[config.mk]
export PLATFORM = ihp-sg13g2
export DESIGN_NAME = uart_rxd_ctrl
export DESIGN_NICKNAME = d
export VERILOG_FILES = /design/src/rtl/uart_pkg.sv /design/src/rtl/uart_rx_fifo.sv /design/src/rtl/uart_rxd_ctrl.sv
export SDC_FILE = /design/constraint.sdc
export NUM_CORES = 1
export LEC_CHECK = 0
export ABC_AREA = 0
export BUFFER_PORTS_ARGS = -buffer_cell sg13g2_buf_2
export CAP_MARGIN = 20
export CORE_MARGIN = 24
export CORE_UTILIZATION = 54
export DETAILED_ROUTE_END_ITERATION = 8
export GPL_TIMING_DRIVEN = 0
export PLACE_DENSITY = 0.78
export SYNTH_ARGS = -nofsm -noshare
export SYNTH_HDL_FRONTEND = slang
export SYNTH_SLANG_ARGS = --single-unit
[constraint.sdc]
create_clock -name i_uart_clk -period 1.3 [get_ports i_uart_clk]
set_clock_uncertainty 0.2 [all_clocks]
set_input_delay 0.13 -clock i_uart_clk [delete_from_list [all_inputs] [get_ports i_uart_clk]]
set_output_delay 0.13 -clock i_uart_clk [all_outputs]
set_load 0.1 [all_outputs]
[src/rtl/uart_pkg.sv]
// Shared types for the uart_rxd controller: FSM states, error bit
// positions and the receiver configuration record.
package uart_pkg;

    typedef enum logic [1:0] {
        DISABLED = 2'd0,
        RUN      = 2'd1,
        QUIESCE  = 2'd2,
        LOAD     = 2'd3
    } state_t;

    localparam int ERR_PARITY = 0;
    localparam int ERR_FRAME  = 1;

    typedef struct packed {
        logic [1:0] parity;
        logic [1:0] sample;
        logic       stop;
        logic       enable;
    } cfg_t;

    // Increment that sticks at 255 instead of wrapping.
    function automatic logic [7:0] sat_inc(input logic [7:0] v);
        return (v == 8'hFF) ? v : v + 8'd1;
    endfunction

endpackage

[src/rtl/uart_rx_fifo.sv]
// Synchronous byte FIFO. Pushes are ignored when full and pops when
// empty. The level carries one extra bit so full and empty differ.
module uart_rx_fifo #(
    parameter int DEPTH = 16
) (
    input  logic                   i_clk,
    input  logic                   i_rst,
    input  logic                   i_push,
    input  logic [7:0]             i_data,
    input  logic                   i_pop,
    output logic [7:0]             o_data,
    output logic [$clog2(DEPTH):0] o_level,
    output logic                   o_full,
    output logic                   o_empty
);

    localparam int AW = $clog2(DEPTH);
    localparam int LW = AW + 1;

    logic [7:0]    r_mem [DEPTH];
    logic [AW-1:0] r_wr_ptr;
    logic [AW-1:0] r_rd_ptr;
    logic [LW-1:0] r_level;
    logic          w_push;
    logic          w_pop;

    assign o_full  = (r_level == LW'(DEPTH));
    assign o_empty = (r_level == '0);
    assign w_push  = i_push && !o_full;
    assign w_pop   = i_pop && !o_empty;
    assign o_data  = r_mem[r_rd_ptr];
    assign o_level = r_level;

    // Storage array; no reset needed since reads are qualified by level.
    always_ff @(posedge i_clk) begin
        if (w_push) begin
            r_mem[r_wr_ptr] <= i_data;
        end
    end

    // Pointers wrap naturally at DEPTH (power of two); level tracks push/pop.
    always_ff @(posedge i_clk) begin
        if (i_rst) begin
            r_wr_ptr <= '0;
            r_rd_ptr <= '0;
            r_level  <= '0;
        end else begin
            if (w_push) begin
                r_wr_ptr <= r_wr_ptr + AW'(1);
            end
            if (w_pop) begin
                r_rd_ptr <= r_rd_ptr + AW'(1);
            end
            case ({w_push, w_pop})
                2'b10:   r_level <= r_level + LW'(1);
                2'b01:   r_level <= r_level - LW'(1);
                default: r_level <= r_level;
            endcase
        end
    end

endmodule

[src/rtl/uart_rxd_ctrl.sv]
// Receiver controller: owns the active uart_rxd configuration and enable,
// applies staged host changes only when the line is idle (or after a
// timeout), buffers received bytes and keeps error/overrun status.
//
// state    | meaning
// ---------+-----------------------------------------------------------
// DISABLED | receiver off; any pending change goes straight to LOAD
// RUN      | receiver on with active config; pending change -> QUIESCE
// QUIESCE  | receiver still on, waiting for idle line or dwell timeout
// LOAD     | one cycle with receiver off while staging becomes active
module uart_rxd_ctrl
    import uart_pkg::*;
#(
    parameter int DEPTH          = 16,
    parameter int IDLE_CYCLES    = 32,
    parameter int TIMEOUT_CYCLES = 4096,
    parameter int DROP_ERR       = 0
) (
    input  logic                   i_uart_clk,
    input  logic                   i_rst,
    input  logic                   i_cfg_wr,
    input  logic [1:0]             i_cfg_parity,
    input  logic [1:0]             i_cfg_sample,
    input  logic                   i_cfg_stop,
    input  logic                   i_cfg_enable,
    input  logic                   i_clr_status,
    input  logic                   i_rxd,
    output logic                   o_enable,
    output logic [1:0]             o_cfg_rxd_parity,
    output logic [1:0]             o_cfg_rxd_sample,
    output logic                   o_cfg_rxd_stop,
    output logic                   o_fifo_notfull,
    input  logic                   i_fifo_wr,
    input  logic [7:0]             i_fifo_data,
    input  logic [1:0]             i_error,
    output logic [7:0]             o_rd_data,
    output logic                   o_rd_valid,
    input  logic                   i_rd_ready,
    output logic [$clog2(DEPTH):0] o_level,
    output logic [7:0]             o_par_err_cnt,
    output logic [7:0]             o_frm_err_cnt,
    output logic                   o_overrun,
    output logic                   o_forced,
    output logic                   o_busy
);

    localparam int IW = $clog2(IDLE_CYCLES + 1);
    localparam int TW = $clog2(TIMEOUT_CYCLES + 1);
    localparam logic [IW-1:0] IDLE_MAX = IW'(IDLE_CYCLES);
    localparam logic [TW-1:0] DWELL_MAX = TW'(TIMEOUT_CYCLES);

    state_t        r_state;
    cfg_t          r_stage;
    cfg_t          r_active;
    logic          r_pending;
    logic          r_enable;
    logic          r_forced;
    logic [IW-1:0] r_idle;
    logic [TW-1:0] r_dwell;
    logic [7:0]    r_par_cnt;
    logic [7:0]    r_frm_cnt;
    logic          r_overrun;

    logic          w_pending;
    logic [IW-1:0] w_idle_next;
    logic [TW-1:0] w_dwell_next;
    logic          w_full;
    logic          w_empty;
    logic          w_push;
    logic [7:0]    w_par_base;
    logic [7:0]    w_frm_base;

    // A strobe in the current cycle counts as pending so DISABLED reaches
    // LOAD on the same edge that captures the staging registers.
    assign w_pending    = r_pending || i_cfg_wr;
    assign w_idle_next  = i_rxd ? (r_idle + IW'(1)) : '0;
    assign w_dwell_next = r_dwell + TW'(1);

    // Host staging: last write wins; LOAD consumes it unless re-written.
    always_ff @(posedge i_uart_clk) begin
        if (i_rst) begin
            r_stage   <= '0;
            r_pending <= 1'b0;
        end else if (i_cfg_wr) begin
            r_stage   <= '{parity: i_cfg_parity, sample: i_cfg_sample,
                           stop: i_cfg_stop, enable: i_cfg_enable};
            r_pending <= 1'b1;
        end else if (r_state == LOAD) begin
            r_pending <= 1'b0;
        end
    end

    // Sequencing FSM with registered enable, active config and forced flag.
    always_ff @(posedge i_uart_clk) begin
        if (i_rst) begin
            r_state  <= DISABLED;
            r_enable <= 1'b0;
            r_active <= '0;
            r_forced <= 1'b0;
            r_idle   <= '0;
            r_dwell  <= '0;
        end else begin
            case (r_state)
                DISABLED: begin
                    r_enable <= 1'b0;
                    if (w_pending) begin
                        r_state <= LOAD;
                    end
                end
                RUN: begin
                    if (w_pending) begin
                        r_state <= QUIESCE;
                        r_idle  <= '0;
                        r_dwell <= '0;
                    end
                end
                QUIESCE: begin
                    r_idle  <= w_idle_next;
                    r_dwell <= w_dwell_next;
                    if (w_idle_next == IDLE_MAX) begin
                        r_state  <= LOAD;
                        r_enable <= 1'b0;
                    end else if (w_dwell_next == DWELL_MAX) begin
                        r_state  <= LOAD;
                        r_enable <= 1'b0;
                        r_forced <= 1'b1;
                    end
                end
                LOAD: begin
                    r_active <= r_stage;
                    r_enable <= r_stage.enable;
                    r_state  <= r_stage.enable ? RUN : DISABLED;
                end
                default: begin
                    r_state  <= DISABLED;
                    r_enable <= 1'b0;
                end
            endcase
        end
    end

    // Clear is applied before the same-cycle increment.
    assign w_par_base = i_clr_status ? 8'd0 : r_par_cnt;
    assign w_frm_base = i_clr_status ? 8'd0 : r_frm_cnt;

    // Saturating error counters and sticky overrun.
    always_ff @(posedge i_uart_clk) begin
        if (i_rst) begin
            r_par_cnt <= 8'd0;
            r_frm_cnt <= 8'd0;
            r_overrun <= 1'b0;
        end else begin
            r_par_cnt <= (i_fifo_wr && i_error[ERR_PARITY]) ? sat_inc(w_par_base) : w_par_base;
            r_frm_cnt <= (i_fifo_wr && i_error[ERR_FRAME])  ? sat_inc(w_frm_base) : w_frm_base;
            r_overrun <= (i_fifo_wr && w_full) || (r_overrun && !i_clr_status);
        end
    end

    assign w_push = i_fifo_wr && !((DROP_ERR != 0) && (i_error != 2'b00));

    uart_rx_fifo #(
        .DEPTH (DEPTH)
    ) u_fifo (
        .i_clk   (i_uart_clk),
        .i_rst   (i_rst),
        .i_push  (w_push),
        .i_data  (i_fifo_data),
        .i_pop   (i_rd_ready),
        .o_data  (o_rd_data),
        .o_level (o_level),
        .o_full  (w_full),
        .o_empty (w_empty)
    );

    assign o_enable         = r_enable;
    assign o_cfg_rxd_parity = r_active.parity;
    assign o_cfg_rxd_sample = r_active.sample;
    assign o_cfg_rxd_stop   = r_active.stop;
    assign o_fifo_notfull   = !w_full;
    assign o_rd_valid       = !w_empty;
    assign o_par_err_cnt    = r_par_cnt;
    assign o_frm_err_cnt    = r_frm_cnt;
    assign o_overrun        = r_overrun;
    assign o_forced         = r_forced;
    assign o_busy           = r_pending || (r_state == QUIESCE) || (r_state == LOAD);

endmodule

**Word-level counts from Yosys, hierarchy flattened**

Memories as Yosys holds them, arrays and structs flattened. A register that Yosys moved wholly into a read port is not among the register bits.
Cells that the tools add are included.

- Memories: 1
- Output and inout port bits: 40
- Bits in writable memories: 128
- Logic and storage cells: 92
- Bits in registers: 65

- Eq/ne operators: 13
- Reductions and logical operators: 23
- Bitwise gates (word level): 1
- Mux-type cells: 27
- Add/subtract/negate cells: 8

Memories:

| name | depth | bits a word | read ports | clocked after Yosys merged registers in | write ports | line | source |
|---|---|---|---|---|---|---|---|
| u_fifo.r_mem | 16 | 8 | 1 | 1 | 1 | uart_rx_fifo.sv:20 | `logic [7:0] r_mem [DEPTH];` |

Operator list:

| operator | count |
|---|---|
| 2-to-1 mux 8 bit | 6 |
| case mux 13 bit (2 select lines) | 1 |
| adder 8 x 1 -> 8 bit, second input constant | 2 |
| equality test 8 bit, second input constant | 2 |
| adder 13 x 1 -> 13 bit, second input constant | 1 |
| equality test 13 bit, second input constant | 1 |
| 2-to-1 mux 13 bit | 1 |
| 2-to-1 mux 6 bit | 2 |
| case mux 6 bit (2 select lines) | 1 |
| case mux 5 bit (2 select lines) | 1 |
| adder 4 x 1 -> 4 bit, second input constant | 2 |
| 2-to-1 mux 2 bit | 4 |
| 2-to-1 mux 4 bit | 2 |
| case mux 2 bit (4 select lines) | 1 |
| 2-to-1 mux 1 bit | 7 |
| adder 6 x 1 -> 6 bit, second input constant | 1 |
| equality test 2 bit, second input constant | 3 |
| equality test 6 bit, second input constant | 1 |
| logical AND 1 bit | 6 |
| AND reduction 3 bit | 2 |
| nonzero test 2 bit | 3 |
| adder 5 x 1 -> 5 bit, second input constant | 1 |
| equality test 5 bit, second input constant | 1 |
| zero test 5 bit | 1 |
| other kinds (11) | 19 |

**Depth between registers and ports, before layout**

- Depth in word-level cells: 5
- Depth in mapped cells: 8
- Mapped depth without buffers: 4

**Cells and area by module**

A second synthesis with hierarchy kept.

- Cells, all modules: 793
- Area, all modules: 17,529.9 µm²

By module, submodules not included:

| module | area each (µm²) | instances | cells each |
|---|---|---|---|
| uart_rx_fifo | 12,527.8 | 1 | 486 |
| uart_rxd_ctrl | 5,002.1 | 1 | 307 |

**Worst setup path after synthesis**

OpenSTA, ideal clock, no wires.

- Kind: register to register
- Start point: register u_fifo.r_level[2], in the netlist u_fifo.o_level[2]
- End point: memory u_fifo.r_mem[4][0]
- Path slack: -0.512 ns
- Data arrival time: 1.490 ns
- Setup time: 0.122 ns
- Stages on the path, launching flop included: 9
- Buffers on the path: 4
- Path through: dfrbpq_1 > buf_4 > nor4_2 > a21o_2 > buf_8 > buf_16 > nor4_1 > buf_4 > mux2_1

- Cells in the longest elaborated chain, start to end: 5

Ends and longest elaborated chain:

| what | line | source |
|---|---|---|
| start, declared | uart_rx_fifo.sv:23 | `logic [LW-1:0] r_level;` |
| start signal, assigned | uart_rx_fifo.sv:55 | `2'b10: r_level <= r_level + LW'(1);` |
| start signal, assigned | uart_rx_fifo.sv:56 | `2'b01: r_level <= r_level - LW'(1);` |
| start signal, assigned | uart_rx_fifo.sv:57 | `default: r_level <= r_level;` |
| equality test 5 bit | uart_rx_fifo.sv:27 | `assign o_full = (r_level == LW'(DEPTH));` |
| zero test 1 bit | uart_rx_fifo.sv:29 | `assign w_push = i_push && !o_full;` |
| logical AND 1 bit | uart_rx_fifo.sv:29 |  |
| 2-to-1 mux 1 bit | uart_rx_fifo.sv:36 | `if (w_push) begin` |
| 2-to-1 mux 1 bit (implied by the code) | uart_rx_fifo.sv:37 | `r_mem[r_wr_ptr] <= i_data;` |
| end, declared | uart_rx_fifo.sv:20 |  |

No other way between the ends.

==> results.py <==
metrics = {
    "route": {
        "vias": 7175,
        "metal4_length_mm": 1.58,
        "routed_wl_mm": 34.7,
        "viasPerCell": 5.90,
        "drt-initial-drc-count": 358,
        "firstDrtPassIters": 5,
        "avgRoutedWirePerCell_um": 28.5,
        "drc": 0,
        "ant_nets": 0,
        "metal2_length_mm": 18.9,
        "dr_wl_metal3_mm": 14.2,
    },
    "grt": {
        "grt_max_degree": 17,
        "grt_antenna_before_repair": 0,
        "grt_overflow": 0,
        "grt.total_usage": 0.0870,
        "grt_pass1_wl_mm": 51.9,
        "grt_pass1_vias": 7327,
    },
    "cells_and_area": {
        "nNetsFinal": 1235,
        "layout-drive-gt1-share": 0.200,
        "layout_commonest_cell": "tiehi",
        "final_cell_mix": "tiehi (197), dfrbpq_1 (173), mux2_1 (134), buf_1 (92), buf_8 (78)",
        "syn2layout_area_growth_pct": 32.5,
        "n_fill_cell": 1266,
        "n_antenna_cell": 0,
    },
    "pwr": {
        "power_mw": 17.1,
        "p_comb_frac": 0.139,
        "leakage_nw": 752,
        "p_sw_mw": 3.28,
        "switching_share": 0.192,
        "internal_power_mw": 13.8,
        "seq_power_share": 0.537,
        "clockPowerShare": 0.324,
        "power.density_nw_per_um2": 729,
        "ir_drop_v": 0.00779,
    },
    "job": {
        "cap_violations": 0,
    },
    "sta": {
        "drv_fanout": 1,
        "tightest_slew_ns": 0.282,
        "setup_slack_ns": -0.439,
        "timing.hold.ws_ns": 0.0368,
        "min_period_ns": 1.74,
        "maxSlewViolCount": 0,
        "slew_headroom": 0.888,
        "rsz0062_at_grt": "yes",
        "timing.fmax_ghz": 0.575,
        "setup_viol": 147,
        "final-hold-violation-count": 0,
        "finalCritPeriodShare": 1.34,
    },
    "worst_setup_path": {
        "worst_r2r_endpoint": "u_fifo.r_mem[11][2]",
        "max_stage_delay_ns": 0.22,
        "cp-start-kind": "flop",
        "crit_path_end": "o_rd_data[3]",
        "cp.arrival_ns": 1.41,
        "critPathKind": "reg2out",
        "critPathSlowestCell": "mux4_1",
        "r2r_slack_ns": -0.26,
        "path_max_fanout": 8,
        "path_cells": "buf_8 -> buf_16 -> buf_16 -> buf_1 -> mux4_1 -> a22oi_1 -> nand2_2 -> buf_8",
        "crit_required_ns": 0.97,
        "cp_top_family": "buffers and inverters",
        "reg2reg_depth": 9,
        "reg2reg_from": "u_fifo.o_level[0]",
        "worst-path-stages": 8,
        "cp.buffers_inverters": 5,
        "end_kind": "output port",
    },
    "clocking": {
        "cts.sinks": 197,
        "cts_tree": "built",
        "numCtsBuffers": 49,
        "cts_root_buf": "buf_8",
        "htree_num_levels": 5,
        "clockBufferDepth": 3,
        "path_clk_slew_ns": 0.03,
        "clk_latency_ns": 0.37,
    },
    "outcome": {
        "violations": "fanout limit, setup timing",
        "status": "complete, but fails checks",
    },
    "floorplanning": {
        "die-width_um": 229,
        "num_io_pins": 63,
        "die_h_um": 229,
        "nWellTaps": 0,
        "fp-row-count": 47,
        "core_um2": 32100,
        "floorplan.die_area_um2": 52400,
        "start_util": 0.551,
    },
    "yosys": {
        "yosys.area.top_type_share": 0.546,
        "ys_types": 35,
        "synth.area.mux_share": 0.208,
        "synth_compound_area_frac": 0.0586,
        "synth_area_per_cell_um2": 21.9,
        "synth_area_leaders": "dfrbpq_1 (55%), mux2_1 (14%), mux4_1 (6.9%)",
        "synth_cells": 807,
        "ys_ff_latch": 197,
        "synth.cell_area_um2": 17700,
        "yosys_warnings": 1,
        "synth.yosys.seq_area_share": 0.546,
        "yosysTopAreaCell": "dfrbpq_1",
        "yosys.area_share.simple": 0.114,
        "synth-xor-area-share": 0.0123,
        "synth_comb_area_leader": "multiplexers",
    },
    "worst_hold_path": {
        "min_path_cells": 6,
        "hold_class": "in2reg",
    },
    "place": {
        "port_buffers": 51,
        "place_hpwl_mm": 23.7,
        "place_ws_ns": -0.672,
        "routabilityCongestion": 0.507,
    },
}
## what timing repair did
action	in CTS	in global routing
endpoints found under the setup margin	176	194
pin swaps	24	22
setup buffers	37	29
gates resized for setup	108	51
hold endpoints to repair	102	17
hold buffers	27	2
## stage by stage
step | util | setup TNS [ns] | instance area, um2 | instances
after floorplan | - | -35.72 | 19400 | 1003
after global placement | 0.620 | -33.93 | 19900 | 1054
after detailed placement | 0.628 | -78.34 | 20100 | 1090
after CTS | 0.719 | -27.10 | 23000 | 1200
after global routing | 0.730 | -38.75 | 23400 | 1217
final | 0.730 | -27.40 | 23400 | 1217
## Yosys cell counts
library cell / count
nand2_1: 46
buf_8: 10
a221oi_1: 3
buf_16: 2
nor3_1: 12
a21o_2: 1
or3_2: 1
nand2b_1: 19
xnor2_1: 9
buf_1: 57
nand3b_1: 10
mux4_1: 32
a22oi_1: 18
buf_2: 11
and3_1: 6
nand4_1: 18
xor2_1: 6
or2_1: 2
and2_1: 11
and4_1: 6
o21ai_1: 27
nor2b_1: 9
inv_1: 20
a21oi_1: 55
nor4_1: 7
mux2_1: 135
tiehi: 1
nor4_2: 4
a21o_1: 3
nand3_1: 16
dfrbpq_1: 197
nor2_1: 31
or4_1: 2
buf_4: 9
or3_1: 11
## state kept, by name, indices dropped and copies added, names as in the netlist, 2 cells and up, named ones only
signal            cells
o_cfg_rxd_parity      2
o_cfg_rxd_sample      2
o_frm_err_cnt         8
o_par_err_cnt         8
r_dwell              13
r_idle                6
r_stage               6
r_state               2
u_fifo.o_level        5
u_fifo.r_mem        128
u_fifo.r_rd_ptr       4
u_fifo.r_wr_ptr       4
## logic make-up (layout without fill, tap and decap cells)
| kind of cell | after synthesis | after routing |
|---|---|---|
| and+or+nand+nor | 211 | 211 |
| DFF | 197 | 197 |
| muxes | 167 | 167 |
| buffers and inverters | 109 | 323 |
| AOI/OAI and AO/OA | 107 | 107 |
| xor gates and xnor gates | 15 | 15 |
| other | 1 | 197 |
## routing by layer
| layer | track usage | part of all wire | vias up |
|---|---|---|---|
| Metal1 | - | - | 3691 |
| Metal2 | 0.228 | 0.55 | 3254 |
| Metal3 | 0.128 | 0.41 | 224 |
| Metal4 | 0.00328 | 0.045 | 6 |
| Metal5 | 0 | 0.00058 | - |
## tightest hold or removal path: cells and delay by family
family / cells / cell delay [ns]
AOI/OAI and AO/OA: 1 / 0.06
xor gates and xnor gates: 1 / 0.08
buffers and inverters: 2 / 0.16
and+or+nand+nor: 2 / 0.13
## layout make-up
class,instances,area [um2],area share
Inverter,20,109,0.00465
Clock inverter,5,27.2,0.00116
Clock buffer,51,1520,0.0648
Sequential cell,197,9690,0.414
Timing Repair Buffer,171,2390,0.102
Multi-Input combinational cell,500,7120,0.304
Buffer,76,1130,0.0482
Tie cell,197,1430,0.0611
## how the worst min path moves through the flow
| stage | from | to |
|---|---|---|
| floorplan | i_cfg_enable | r_stage[0] |
| global placement | r_stage[5] | o_cfg_rxd_parity[1] |
| detailed placement | r_stage[5] | o_cfg_rxd_parity[1] |
| CTS | i_fifo_wr | o_frm_err_cnt[3] |
| global route | i_fifo_wr | o_frm_err_cnt[3] |
| finish | i_fifo_wr | o_frm_err_cnt[3] |
## power groups by stage
stage / sequential, mW / combinational (mW) / clock, mW
after floorplan: 9.21 / 1.46 / 0
after detailed placement: 9.22 / 1.92 / 0
after CTS: 9.17 / 2.29 / 5.59
after global placement: 9.20 / 1.83 / 0
after global routing: 9.21 / 2.50 / 5.86
final: 9.17 / 2.37 / 5.54
Power figures use the tool's default switching activity.
